===== src/rtl/memory_access_stage_pkg.sv =====
// Shared types and constants for the 16-bit CPU pipeline MEM stage.
// Used by memory_access_stage, its data-memory interface and its wait timer.
package cpu_pipe_pkg;

  localparam int DW = 16;
  localparam int RW = 4;
  localparam int TIMEOUT_CYC_DEFAULT = 15;

  // Writeback source select; encoding 3 is reserved and behaves as WB_ALU
  typedef enum logic [1:0] {
    WB_ALU = 2'd0,
    WB_MEM = 2'd1,
    WB_PC  = 2'd2
  } wb_sel_e;

  // Data-memory access sequencing
  typedef enum logic [1:0] {
    IDLE  = 2'd0,
    WAIT  = 2'd1,
    ABORT = 2'd2
  } mem_state_e;

endpackage


===== src/rtl/memory_access_stage_if.sv =====
// Data-RAM req/ready bus between the MEM stage (master) and the data memory (slave).
interface memory_access_stage_if #(
  parameter int DW = cpu_pipe_pkg::DW
);

  logic          dmem_req;
  logic          dmem_we;
  logic [DW-1:0] dmem_addr;
  logic [DW-1:0] dmem_wdata;
  logic [DW-1:0] dmem_rdata;
  logic          dmem_ready;

  modport master (
    output dmem_req, dmem_we, dmem_addr, dmem_wdata,
    input  dmem_rdata, dmem_ready
  );

  modport slave (
    input  dmem_req, dmem_we, dmem_addr, dmem_wdata,
    output dmem_rdata, dmem_ready
  );

endinterface


===== src/rtl/memory_access_stage_wait_timer.sv =====
// mem_wait_timer: counts wait-state cycles of a data-memory access.
// tc is high during the TERMINAL-th counted wait cycle, i.e. when the
// access has waited as long as it is allowed to.
module mem_wait_timer #(
  parameter int unsigned TERMINAL = 15
) (
  input  logic clk,
  input  logic reset,
  input  logic clear,
  input  logic enable,
  output logic tc
);

  logic [7:0] count_q;
  logic [7:0] count_d;

  // Clear has priority; otherwise count one per enabled cycle
  always_comb begin
    count_d = count_q;
    if (clear) begin
      count_d = 8'd0;
    end else if (enable) begin
      count_d = count_q + 8'd1;
    end
  end

  // Counter register, cleared by the active-low async reset
  always_ff @(posedge clk or negedge reset) begin
    if (!reset) begin
      count_q <= 8'd0;
    end else begin
      count_q <= count_d;
    end
  end

  assign tc = (count_q == 8'(TERMINAL - 1));

endmodule


===== src/rtl/memory_access_stage.sv =====
// memory_access_stage: MEM stage of the 16-bit pipelined CPU.
// Runs data-RAM loads/stores over a req/ready bus, stalls the front of the
// pipe during wait states, aborts after TIMEOUT_CYC wait cycles, and owns
// the MEM/WB pipeline register.
// Optional feature macro: MEMORY_ACCESS_STAGE_STALL_CNT_EN (stall-cycle counter).
module memory_access_stage #(
  parameter int DW          = cpu_pipe_pkg::DW,
  parameter int RW          = cpu_pipe_pkg::RW,
  parameter int TIMEOUT_CYC = cpu_pipe_pkg::TIMEOUT_CYC_DEFAULT
) (
  input  logic                         clk,
  input  logic                         reset,
  input  logic                         wre_memory,
  input  logic [1:0]                   wb_sel_memory,
  input  logic                         write_memory_enable_mem,
  input  logic [DW-1:0]                alu_result_memory,
  input  logic [DW-1:0]                srcB_memory,
  input  logic [DW-1:0]                pc_inc_memory,
  input  logic [RW-1:0]                rd_memory,
  memory_access_stage_if.master        dmem_bus,
  output logic                         stall_mem,
  output logic                         wre_writeback,
  output logic [RW-1:0]                rd_writeback,
  output logic [DW-1:0]                writeback_data,
  output logic                         mem_fault,
  output logic [15:0]                  stall_count
);

  import cpu_pipe_pkg::*;

  mem_state_e    state_q, state_d;
  logic          mem_op;
  logic          fire;
  logic          tc;
  logic          timer_clear;
  logic          timer_enable;
  logic          wre_writeback_q, wre_writeback_d;
  logic [RW-1:0] rd_writeback_q, rd_writeback_d;
  logic [DW-1:0] writeback_data_q, writeback_data_d;
  logic          mem_fault_q, mem_fault_d;

  assign mem_op = write_memory_enable_mem || (wb_sel_memory == WB_MEM);

  // Request is gated by reset so it drops the moment reset asserts
  assign dmem_bus.dmem_req   = reset && mem_op && (state_q != ABORT);
  assign dmem_bus.dmem_we    = write_memory_enable_mem;
  assign dmem_bus.dmem_addr  = alu_result_memory;
  assign dmem_bus.dmem_wdata = srcB_memory;

  assign fire      = dmem_bus.dmem_req && dmem_bus.dmem_ready;
  assign stall_mem = dmem_bus.dmem_req && !fire;

  assign timer_clear  = (state_q != WAIT);
  assign timer_enable = (state_q == WAIT) && !dmem_bus.dmem_ready;

  mem_wait_timer #(
    .TERMINAL (TIMEOUT_CYC)
  ) u_wait_timer (
    .clk    (clk),
    .reset  (reset),
    .clear  (timer_clear),
    .enable (timer_enable),
    .tc     (tc)
  );

  // Next-state logic; ready beats timeout when both happen in the same cycle
  always_comb begin
    state_d = state_q;
    case (state_q)
      IDLE:    if (mem_op && !fire) state_d = WAIT;
      WAIT:    if (dmem_bus.dmem_ready) state_d = IDLE;
               else if (tc) state_d = ABORT;
      ABORT:   state_d = IDLE;
      default: state_d = IDLE;
    endcase
  end

  // MEM/WB next value: abort retire, stall bubble, completed access, or plain op
  always_comb begin
    wre_writeback_d  = 1'b0;
    rd_writeback_d   = '0;
    writeback_data_d = '0;
    mem_fault_d      = mem_fault_q;
    if (state_q == ABORT) begin
      mem_fault_d = 1'b1;
    end else if (stall_mem) begin
      wre_writeback_d = 1'b0;
    end else if (mem_op) begin
      rd_writeback_d = rd_memory;
      if (!write_memory_enable_mem) begin
        wre_writeback_d  = wre_memory;
        writeback_data_d = dmem_bus.dmem_rdata;
      end
    end else begin
      wre_writeback_d  = wre_memory;
      rd_writeback_d   = rd_memory;
      writeback_data_d = (wb_sel_memory == WB_PC) ? pc_inc_memory : alu_result_memory;
    end
  end

  // State, MEM/WB register and sticky fault flag
  always_ff @(posedge clk or negedge reset) begin
    if (!reset) begin
      state_q          <= IDLE;
      wre_writeback_q  <= 1'b0;
      rd_writeback_q   <= '0;
      writeback_data_q <= '0;
      mem_fault_q      <= 1'b0;
    end else begin
      state_q          <= state_d;
      wre_writeback_q  <= wre_writeback_d;
      rd_writeback_q   <= rd_writeback_d;
      writeback_data_q <= writeback_data_d;
      mem_fault_q      <= mem_fault_d;
    end
  end

  assign wre_writeback  = wre_writeback_q;
  assign rd_writeback   = rd_writeback_q;
  assign writeback_data = writeback_data_q;
  assign mem_fault      = mem_fault_q;

`ifdef MEMORY_ACCESS_STAGE_STALL_CNT_EN
  logic [15:0] stall_count_q, stall_count_d;

  // Saturating count of stalled cycles
  always_comb begin
    stall_count_d = stall_count_q;
    if (stall_mem && (stall_count_q != 16'hFFFF)) begin
      stall_count_d = stall_count_q + 16'd1;
    end
  end

  // Stall counter register
  always_ff @(posedge clk or negedge reset) begin
    if (!reset) begin
      stall_count_q <= 16'h0000;
    end else begin
      stall_count_q <= stall_count_d;
    end
  end

  assign stall_count = stall_count_q;
`else
  assign stall_count = 16'h0000;
`endif

endmodule


===== src/flat_wrapper.sv =====
// flat-port wrapper written by rule: the top's interface ports become plain ports
module memory_access_stage_flat import cpu_pipe_pkg::*;
#(
  parameter int DW          = cpu_pipe_pkg::DW,
  parameter int RW          = cpu_pipe_pkg::RW,
  parameter int TIMEOUT_CYC = cpu_pipe_pkg::TIMEOUT_CYC_DEFAULT
)
  (clk, reset, wre_memory, wb_sel_memory, write_memory_enable_mem, alu_result_memory, srcB_memory, pc_inc_memory, rd_memory, stall_mem, wre_writeback, rd_writeback, writeback_data, mem_fault, stall_count, dmem_bus_dmem_req, dmem_bus_dmem_we, dmem_bus_dmem_addr, dmem_bus_dmem_wdata, dmem_bus_dmem_rdata, dmem_bus_dmem_ready);
  memory_access_stage_if #(.DW(DW)) dmem_bus_i ();
  input  logic clk;
  input  logic reset;
  input  logic wre_memory;
  input  logic [1:0] wb_sel_memory;
  input  logic write_memory_enable_mem;
  input  logic [DW-1:0] alu_result_memory;
  input  logic [DW-1:0] srcB_memory;
  input  logic [DW-1:0] pc_inc_memory;
  input  logic [RW-1:0] rd_memory;
  output logic stall_mem;
  output logic wre_writeback;
  output logic [RW-1:0] rd_writeback;
  output logic [DW-1:0] writeback_data;
  output logic mem_fault;
  output logic [15:0] stall_count;
  output wire logic [$bits(dmem_bus_i.dmem_req)-1:0] dmem_bus_dmem_req;
  output wire logic [$bits(dmem_bus_i.dmem_we)-1:0] dmem_bus_dmem_we;
  output wire logic [$bits(dmem_bus_i.dmem_addr)-1:0] dmem_bus_dmem_addr;
  output wire logic [$bits(dmem_bus_i.dmem_wdata)-1:0] dmem_bus_dmem_wdata;
  input wire logic [$bits(dmem_bus_i.dmem_rdata)-1:0] dmem_bus_dmem_rdata;
  input wire logic [$bits(dmem_bus_i.dmem_ready)-1:0] dmem_bus_dmem_ready;
  assign dmem_bus_dmem_req = dmem_bus_i.dmem_req;
  assign dmem_bus_dmem_we = dmem_bus_i.dmem_we;
  assign dmem_bus_dmem_addr = dmem_bus_i.dmem_addr;
  assign dmem_bus_dmem_wdata = dmem_bus_i.dmem_wdata;
  assign dmem_bus_i.dmem_rdata = dmem_bus_dmem_rdata;
  assign dmem_bus_i.dmem_ready = dmem_bus_dmem_ready;
  memory_access_stage #(.DW(DW), .RW(RW), .TIMEOUT_CYC(TIMEOUT_CYC)) u_core (.clk(clk), .reset(reset), .wre_memory(wre_memory), .wb_sel_memory(wb_sel_memory), .write_memory_enable_mem(write_memory_enable_mem), .alu_result_memory(alu_result_memory), .srcB_memory(srcB_memory), .pc_inc_memory(pc_inc_memory), .rd_memory(rd_memory), .dmem_bus(dmem_bus_i), .stall_mem(stall_mem), .wre_writeback(wre_writeback), .rd_writeback(rd_writeback), .writeback_data(writeback_data), .mem_fault(mem_fault), .stall_count(stall_count));
endmodule

===== config.mk =====
export PLATFORM = asap7
export DESIGN_NAME = memory_access_stage_flat
export DESIGN_NICKNAME = d
export VERILOG_FILES = /design/src/rtl/memory_access_stage_pkg.sv /design/src/rtl/memory_access_stage_if.sv /design/src/rtl/memory_access_stage_wait_timer.sv /design/src/rtl/memory_access_stage.sv /design/src/flat_wrapper.sv
export SDC_FILE = /design/constraint.sdc
export NUM_CORES = 1
export LEC_CHECK = 0
export ABC_AREA = 0
export BUFFER_PORTS_ARGS = -buffer_cell BUFx3_ASAP7_75t_R
export CAP_MARGIN = 20
export CORE_UTILIZATION = 40
export CORNER = BC
export DETAILED_ROUTE_END_ITERATION = 8
export HOLD_SLACK_MARGIN = 6.0
export PLACE_DENSITY = 0.75
export SLEW_MARGIN = 25
export SYNTH_ARGS = -nofsm -noshare
export SYNTH_HDL_FRONTEND = slang
export SYNTH_SLANG_ARGS = --single-unit

===== constraint.sdc =====
# times in ps, capacitances in fF
create_clock -name clk -period 311 [get_ports clk]
set_input_delay 31.1 -clock clk [delete_from_list [all_inputs] [get_ports clk]]
set_output_delay 31.1 -clock clk [all_outputs]
set_load 2 [all_outputs]

==> results of run 1 <==
[state kept, by name (all words and copies together) (netlist names)]
name	flops
u_core.writeback_data	16
u_core.u_wait_timer.count_q	8
u_core.rd_writeback	4
u_core.state_q	2
u_core.mem_fault	1
u_core.wre_writeback	1
[logic make-up after synthesis]
family          count (synthesis)  synth area share
flops                          32             0.458
buf+inv                        90             0.212
other cells                     2           0.00330
compound gates                 41             0.195
xor+xnor                        2            0.0121
simple gates                   34             0.119
[report_power, final]
group          leakage, nW  internal (mW)  total, mW  switching (mW)
logic                 12.9         0.0591      0.107          0.0476
registers             3.48          0.119      0.125         0.00637
clock network        0.826         0.0792      0.131          0.0518
total                 17.2          0.257      0.363           0.106
[per-stage QoR]
stage          hold slack, ps   util  setup WS [ps]  instances
5_1_grt                  7.19  0.571           98.1        363
3_5_place_dp             41.0  0.549            117        349
4_1_cts                  6.94  0.571            105        363
2_1_floorplan            14.2      -            129        247
6_report                 7.88  0.571            105        363
3_3_place_gp             41.0  0.549            121        349
[layout make-up]
type                       count  share of cell area
sequential                    32               0.335
timing repair buffer         106               0.253
multi-input combinational     77               0.239
tie                           48              0.0579
tap                           58              0.0467
inverter                      34              0.0410
clock buffer                   8              0.0278
[worst paths after layout]
check	start	end	slack, ps	cells past startpoint
setup / recovery	u_core.state_q[0]	stall_mem	105	5
hold / removal	write_memory_enable_mem	u_core.wre_writeback	8	3
setup reg to reg	u_core.u_wait_timer.count_q[0]	u_core.u_wait_timer.count_q[7]	121	4
hold reg to reg	u_core.mem_fault	u_core.mem_fault	46	2
max in group asynchronous	reset	u_core.writeback_data[2]	278	2
min in group asynchronous	reset	u_core.rd_writeback[1]	8	2
[per-layer routing]
metal  global-route usage  vias up
M7                      0        -
M6                0.00196        0
M5                 0.0461        6
M4                 0.0487       83
M3                  0.134      161
M2                  0.124      970
M1                      -      773
[worst register-to-register path: stages (launching register included)]
cell and delay, ps:
DFFASRHQNx1 56, OR5x1 49, OR4x1 34, XOR2x2 26, AND2x2 14
[layout by cell type (no fill, tap or decap), drive strengths merged]
cell type / n
TIELO: 16
OR4: 2
OAI21: 3
NOR2: 1
XOR2: 2
DFFASRHQN: 32
NAND2: 7
TIEHI: 32
OA211: 16
AND2: 3
AND3: 12
BUF: 114
OR5: 2
AO32: 1
OA21: 2
OA22: 15
NAND3: 1
AOI21: 1
OR2: 1
AO21: 2
AND4: 2
OR3: 3
OAI22: 1
INV: 34
==> run_results.csv, run 1 <==
group,metric,value,unit
status,status,"finished clean",
worst_setup_path,required,280,ps
power,power,363,µW
worst_hold_path,hp-class,"in2reg",
floorplan,die_h,10.1,µm
clock_tree,post-cts-setup-buffers,0,
floorplan,coreArea,63.4,µm²
yosys,synthMostInstantiatedCell,"BUFx2",
clock_tree,clockBufferDepth,2,
cells_and_area,n_fill_cell,350,
yosys,syn_area,26.5,µm²
cells_and_area,diodes,0,
worst_setup_path,cpLargestDelayFamily,"flip-flops",
global_routing,grt_use_total,0.0712,
yosys,synth.top_cell.area_share,0.458,
power,leakage,17.2,nW
route,num_vias,1993,
worst_setup_path,cp-end-kind,"output port",
floorplan,num_io_pins,148,
flow_run,drv_cap,0,
global_routing,grt_pass1_wl,905,µm
placed_design,hpwl,461,µm
power,p_per_area,10000,nW/µm²
yosys,postSynthAreaPerCell,0.132,µm²
clock_tree,ctsHoldBuffers,6,
sta,hold_viol,0,
placed_design,placed_cell_area,34.8,µm²
yosys,synth_cell_types,26,
clock_tree,cts-root-buf,"BUFx2",
sta,min_period_over_period,0.661,
floorplan,fp.dieArea,103,µm²
floorplan,start_util,0.418,
placed_design,io_buffers,99,
sta,finClkSkew,3.42,ps
route,final_antenna_net_count,0,
yosys,yosysSeqAreaShare,0.458,
sta,max-slew-margin-rel,0.692,
sta,rsz0062_at_grt,"false",
worst_setup_path,cp_max_fo,6,
placed_design,gp_congestion,0.543,
cells_and_area,regArea,12.1,µm²
sta,max_freq,4860,MHz
yosys,yosys-top-cells-area,"DFFASRHQNx1 46%, BUFx2 15%, OA22x2 8.3%",
route,route.layer.m2.wl,167,µm
global_routing,grt-ovfl-total,0,
route,drtIter0Drc,17,
cells_and_area,drive_above_1_share,0.502,
route,wirelength,561,µm
worst_setup_path,path_cells,"INVx1, OA21x2, NAND3x1, INVx1, BUFx3",
worst_setup_path,critPathKind,"reg2out",
yosys,synthCells,201,
cells_and_area,multiInputGateArea,8.65,µm²
route,m4_length,87,µm
sta,worst_pin_slew,98.7,ps
floorplan,row_count,29,
clock_tree,cts_tree,"done",
global_routing,grt_max_degree,35,
clock_tree,cts_sinks,32,
route,routed-wl-m3,248,µm
sta,tns,0,ps
worst_setup_path,arrival,174,ps
clock_tree,post_cts_resize_count,0,
yosys,synth_top_area_cell,"DFFASRHQNx1",
route,wire_per_inst,1.55,µm
power,ir_drop,2.44,mV
route,dr.pass1.iters,3,
cells_and_area,num-nets-final,379,
worst_setup_path,start_kind,"register",
clock_tree,path_clk_slew,22,ps
worst_setup_path,crit_buf_inv,3,
sta,period_minus_slack,206,ps
sta,setup_viol,0,
cells_and_area,areaGrowthSynthToFinish,36.8,%
route,route.detailed.drc,0,
route,viasPerCell,5.49,
yosys,synth_warnings,1,
floorplan,die_w,10.1,µm
clock_tree,htreeDepth,2,
worst_setup_path,critPathMostFrequentCell,"INVx1",
clock_tree,cts_buffers,5,
yosys,async_flop_share,1.00,
global_routing,grt_pass1_vias,2071,
clock_tree,worstSkewPairLatency,37,ps
sta,slew_viol_final,0,
worst_setup_path,slowest_stage,"DFFASRHQNx1",
yosys,synth_commonest_cells,"54 x BUFx2, 34 x INVx1, 32 x DFFASRHQNx1, 16 x OA211x2, 15 x OA22x2",
cells_and_area,finalInstanceArea,36.2,µm²
yosys,synthFlopType,"DFFASRHQNx1",
yosys,yosys_register_bits,32,
worst_setup_path,crit_path_max_incr_delay,54,ps
Power figures use the tool's default switching activity.
==> run 2, diff against run 1 <==
ABC_AREA = 1   (was 0)
PLACE_DENSITY = 0.71   (was 0.75)
clock period = 210 ps   (was 311 ps; I/O delays follow)
==> run 2 against run 1 <==
Effect of this change:
- non-clock buffer count increased by 37
- register-to-register slack lost 83 ps
- largest power group is now combinational logic
- via count increased by 31%
- flip-flop and latch count did not move
- area after synthesis increased by 29%
==> run_results.csv, run 2 <==
group,metric,value,unit
worst_setup_path,cp-end-kind,"output port",
global_routing,grt-ovfl-total,0,
sta,period_minus_slack,189,ps
sta,min_period_over_period,0.902,
clock_tree,post_cts_resize_count,0,
yosys,yosys-top-cells-area,"DFFASRHQNx1 36%, NOR2x1 17%, BUFx2 11%",
yosys,synth_cell_types,26,
worst_setup_path,arrival,168,ps
route,wirelength,682,µm
sta,slew_viol_final,0,
cells_and_area,num-nets-final,513,
status,status,"finished clean",
global_routing,grt_pass1_vias,2632,
sta,tns,0,ps
flow_run,drv_cap,0,
floorplan,row_count,33,
sta,max_freq,5280,MHz
power,leakage,23.4,nW
worst_setup_path,start_kind,"register",
clock_tree,cts-root-buf,"BUFx2",
yosys,yosysSeqAreaShare,0.355,
clock_tree,clockBufferDepth,2,
placed_design,gp_congestion,0.541,
floorplan,die_h,11.2,µm
floorplan,die_w,11.2,µm
cells_and_area,diodes,0,
global_routing,grt_use_total,0.0674,
clock_tree,worstSkewPairLatency,37,ps
yosys,synthCells,301,
cells_and_area,mostFrequentLayoutCells,"101 x BUFx3, 65 x NOR2x1, 54 x INVx1",
yosys,yosys_register_bits,32,
route,final_antenna_net_count,0,
sta,holdWs,6.64,ps
yosys,syn_area,34.1,µm²
sta,max-slew-margin-rel,0.697,
yosys,synth_commonest_cells,"65 x NOR2x1, 54 x INVx1, 50 x BUFx2, 32 x DFFASRHQNx1, 22 x NAND2x1",
sta,worst_pin_slew,96.9,ps
power,p_per_area,14700,nW/µm²
yosys,async_flop_share,1.00,
yosys,synth_top_area_cell,"DFFASRHQNx1",
yosys,synthMostInstantiatedCell,"NOR2x1",
worst_setup_path,cp_max_fo,4,
cells_and_area,largest_register_ffs,16,
cells_and_area,final_common_cell,"BUFx3",
sta,setup_viol,0,
clock_tree,path_clk_slew,22,ps
sta,hold_viol,0,
route,dr.pass1.iters,3,
global_routing,grt_pass1_wl,1120,µm
placed_design,hpwl,565,µm
power,ir_drop,4.10,mV
yosys,synth_warnings,1,
route,viasPerCell,5.15,
route,drtIter0Drc,66,
floorplan,num_io_pins,148,
clock_tree,post-cts-setup-buffers,0,
floorplan,start_util,0.417,
floorplan,coreArea,81.8,µm²
floorplan,fp.dieArea,126,µm²
clock_tree,htreeDepth,2,
yosys,synthFlopType,"DFFASRHQNx1",
clock_tree,cts_sinks,32,
global_routing,grt_max_degree,33,
placed_design,io_buffers,99,
route,num_vias,2603,
sta,finClkSkew,3.04,ps
worst_hold_path,hp-class,"in2reg",
sta,rsz0062_at_grt,"false",
cells_and_area,areaGrowthSynthToFinish,34.6,%
clock_tree,ctsHoldBuffers,41,
yosys,synth.top_cell.area_share,0.355,
worst_setup_path,critPathKind,"reg2out",
yosys,postSynthAreaPerCell,0.113,µm²
route,wire_per_inst,1.35,µm
cells_and_area,drive_above_1_share,0.374,
worst_setup_path,required,189,ps
route,route.detailed.drc,0,
clock_tree,cts_tree,"done",
clock_tree,cts_buffers,5,
run 2: changes by cell type after synthesis, sizes merged, moves of 15 or more:
| cell | previous run | this run |
|---|---|---|
| NOR2 | 1 | 66 |
| NAND2 | 7 | 22 |
| AOI21 | 1 | 17 |
| OA211 | 16 | 0 |
| OA22 | 15 | 0 |
| INV | 34 | 56 |
run 2: cells by family after synthesis:
group	count (synthesis)	share of synthesized area
other cells	2	0.00256
flops	32	0.355
simple gates	117	0.308
xor+xnor	2	0.00939
buf+inv	115	0.213
compound gates	33	0.112
run 2: path summary, 6_finish.rpt:
kind                                        start                        endpoint  slack (ps)  depth (start not counted)
worst max-delay path            u_core.state_q[0]                       stall_mem          21                          4
worst min-delay path            pc_inc_memory[10]       u_core.writeback_data[10]           7                          5
worst max register to register  u_core.state_q[0]       u_core.writeback_data[10]          39                          4
worst min register to register   u_core.mem_fault                u_core.mem_fault          47                          2
max in group asynchronous                   reset       u_core.writeback_data[11]         186                          3
min in group asynchronous                   reset  u_core.u_wait_timer.count_q[7]           9                          3
run 2: worst max-delay path: stages, from the launching register on:
cell	delay [ps]
DFFASRHQNx1	54
INVx1	21
OA21x2	23
AND3x1	19
BUFx3	14
run 2: where the power goes:
part	internal, mW	switching [mW]	total, mW
Clock	0.0624	0.0770	0.139
Combinational	0.145	0.160	0.305
Sequential	0.206	0.0237	0.229
Total	0.413	0.261	0.674
run 2: per-layer routing:
layer	wire length [µm]	share of wire	vias to the layer above	track usage
M6	0	0	0	0.00154
M4	97	0.14	90	0.0468
M1	-	-	1073	-
M3	307	0.45	171	0.128
M2	223	0.33	1265	0.127
M7	0	0	-	0
M5	54	0.079	4	0.0315
run 2: area by class of cell:
type / instances / area [µm²]
Clock inverter: 1 / 0.0875
Inverter: 56 / 2.48
Fill cell: 465 / 35.8
Timing Repair Buffer: 143 / 12.0
Tap cell: 66 / 1.92
Tie cell: 48 / 2.10
Multi-Input combinational cell: 152 / 14.7
Clock buffer: 7 / 0.612
Sequential cell: 32 / 12.1
run 2: stage by stage:
stage          setup WS [ps]  instances  power [mW]  instance area [µm²]   util
5_1_grt                 14.6        505       0.700                 46.0  0.562
3_5_place_dp            49.0        456       0.521                 42.3  0.517
4_1_cts                 19.9        505       0.679                 46.0  0.562
3_3_place_gp            50.5        456       0.517                 42.3  0.517
2_1_floorplan           59.7        347       0.450                 36.2      -
6_report                20.5        505       0.674                 46.0  0.562
==> run 3, diff against run 2 <==
CORE_UTILIZATION = 48   (was 40)
CTS_BUF_LIST = BUFx4_ASAP7_75t_R   (was default)
PLACE_DENSITY = 0.82   (was 0.71)
==> run 3 against run 2 <==
Effect of this change:
- first-iteration DRC count shrank 42%
- cell area up 0.57%
- hold slack improved by 4.6 ps
- flip-flop and latch count unchanged
==> run_results.csv, run 3 (same netlist as run 2, synthesis figures left out) <==
group,metric,value,unit
route,viasPerCell,5.30,
floorplan,start_util,0.504,
clock_tree,worstSkewPairLatency,41,ps
worst_setup_path,rrSetupSlack,43,ps
status,status,"finished clean",
power,leakage,23.8,nW
sta,setup_viol,0,
cells_and_area,num-nets-final,519,
cells_and_area,areaGrowthSynthToFinish,35.4,%
placed_design,io_buffers,99,
floorplan,die_w,10.4,µm
floorplan,num_io_pins,148,
global_routing,grt-ovfl-total,0,
clock_tree,cts_sinks,32,
floorplan,fp.dieArea,109,µm²
worst_setup_path,reg2reg_depth,4,
clock_tree,post_cts_resize_count,0,
route,dr.pass1.iters,3,
sta,min_period_over_period,0.909,
global_routing,grt_max_degree,29,
floorplan,row_count,30,
clock_tree,cts-root-buf,"BUFx4",
cells_and_area,largest_register_ffs,16,
placed_design,hpwl,550,µm
route,wirelength,673,µm
cells_and_area,mostFrequentLayoutCells,"103 x BUFx3, 65 x NOR2x1, 54 x INVx1",
sta,finClkSkew,2.27,ps
floorplan,die_h,10.4,µm
worst_setup_path,path_cells,"INVx1, OA21x2, AND3x1, BUFx3",
clock_tree,cts_tree,"done",
worst_setup_path,slowest_stage,"DFFASRHQNx1",
sta,worst_pin_slew,88.6,ps
cells_and_area,drive_above_1_share,0.382,
worst_setup_path,cp-end-kind,"output port",
route,final_antenna_net_count,0,
clock_tree,htreeDepth,2,
worst_setup_path,start_kind,"register",
worst_setup_path,arrival,170,ps
sta,hold_viol,0,
route,wire_per_inst,1.33,µm
flow_run,drv_cap,0,
global_routing,grt_pass1_vias,2744,
placed_design,gp_congestion,0.542,
sta,max-slew-margin-rel,0.723,
clock_tree,cts_buffers,5,
worst_setup_path,critPathKind,"reg2out",
worst_setup_path,reg2reg_to,"u_core.writeback_data[7]",
clock_tree,path_clk_slew,16,ps
route,route.detailed.drc,0,
power,ir_drop,4.25,mV
worst_setup_path,crit_path_max_incr_delay,53,ps
route,num_vias,2674,
global_routing,grt_pass1_wl,1140,µm
floorplan,coreArea,67.8,µm²
worst_setup_path,cp_max_fo,4,
global_routing,grt_use_total,0.0790,
sta,max_freq,5240,MHz
sta,slew_viol_final,0,
cells_and_area,final_common_cell,"BUFx3",
sta,rsz0062_at_grt,"false",
route,drtIter0Drc,38,
worst_hold_path,hp-class,"in2async",
power,p_per_area,14800,nW/µm²
worst_setup_path,regToRegStartpoint,"u_core.state_q[0]",
clock_tree,post-cts-setup-buffers,0,
sta,period_minus_slack,191,ps
power,power,685,µW
clock_tree,clockBufferDepth,2,
clock_tree,ctsHoldBuffers,46,
worst_setup_path,required,189,ps
cells_and_area,diodes,0,
sta,tns,0,ps
==> run 3: cell types whose count changed in the layout (fill, tap and decap cells not counted), sizes merged <==
| cell | change |
|---|---|
| INV | +2 |
| BUF | +4 |
==> run 3: cell type report <==
| type | instances | area (µm²) |
|---|---|---|
| clock buffer | 5 | 0.510 |
| clock inverter | 3 | 0.233 |
| inverter | 56 | 2.48 |
| timing repair buffer | 149 | 12.4 |
| tie | 48 | 2.10 |
| sequential | 32 | 12.1 |
| tap | 60 | 1.75 |
| fill | 366 | 21.6 |
| multi-input combinational | 152 | 14.7 |
==> run 3: power by group <==
part           internal (mW)  leakage, nW  switching, mW
combinational          0.146         19.8          0.161
clock                 0.0643        0.544         0.0836
sequential             0.206         3.45         0.0231
==> run 3: stage by stage <==
stage / utilization / hold WS [ps] / setup WS (ps) / cell area (µm²) / std cells
after floorplan: - / 4.10 / 59.7 / 36.2 / 347
after global placement: 0.622 / 21.2 / 51.6 / 42.1 / 451
after detailed placement: 0.622 / 21.5 / 47.7 / 42.1 / 451
after CTS: 0.682 / 10.9 / 18.2 / 46.2 / 505
after global routing: 0.682 / 11.7 / 12.6 / 46.2 / 505
final: 0.682 / 11.2 / 19.2 / 46.2 / 505
==> run 3: worst max-delay path by stage <==
stage               slack (ps)                      startpoint                        endpoint
floorplan                   60  u_core.u_wait_timer.count_q[0]  u_core.u_wait_timer.count_q[7]
global placement            52               u_core.state_q[0]       u_core.writeback_data[10]
detailed placement          48               u_core.state_q[0]        u_core.writeback_data[7]
CTS                         18               u_core.state_q[0]                       stall_mem
global route                13               u_core.state_q[0]                       stall_mem
finish                      19               u_core.state_q[0]                       stall_mem
==> run 3: worst max-delay path, delay by kind of cell (launching register included) <==
family                 cells  cell delay [ps]
flip-flops                 1               53
buffers and inverters      2               34
AO/OA/AOI/OAI              1               23
AND/OR/NAND/NOR            1               18
==> run 3: routing by layer <==
layer / wire, µm / global-route usage / up-vias
M2: 206 / 0.140 / 1315
M1: - / - / 1085
M3: 326 / 0.162 / 183
M5: 60 / 0.0442 / 2
M7: 0 / 0 / -
M4: 79 / 0.0421 / 89
M6: 0 / 0.000592 / 0
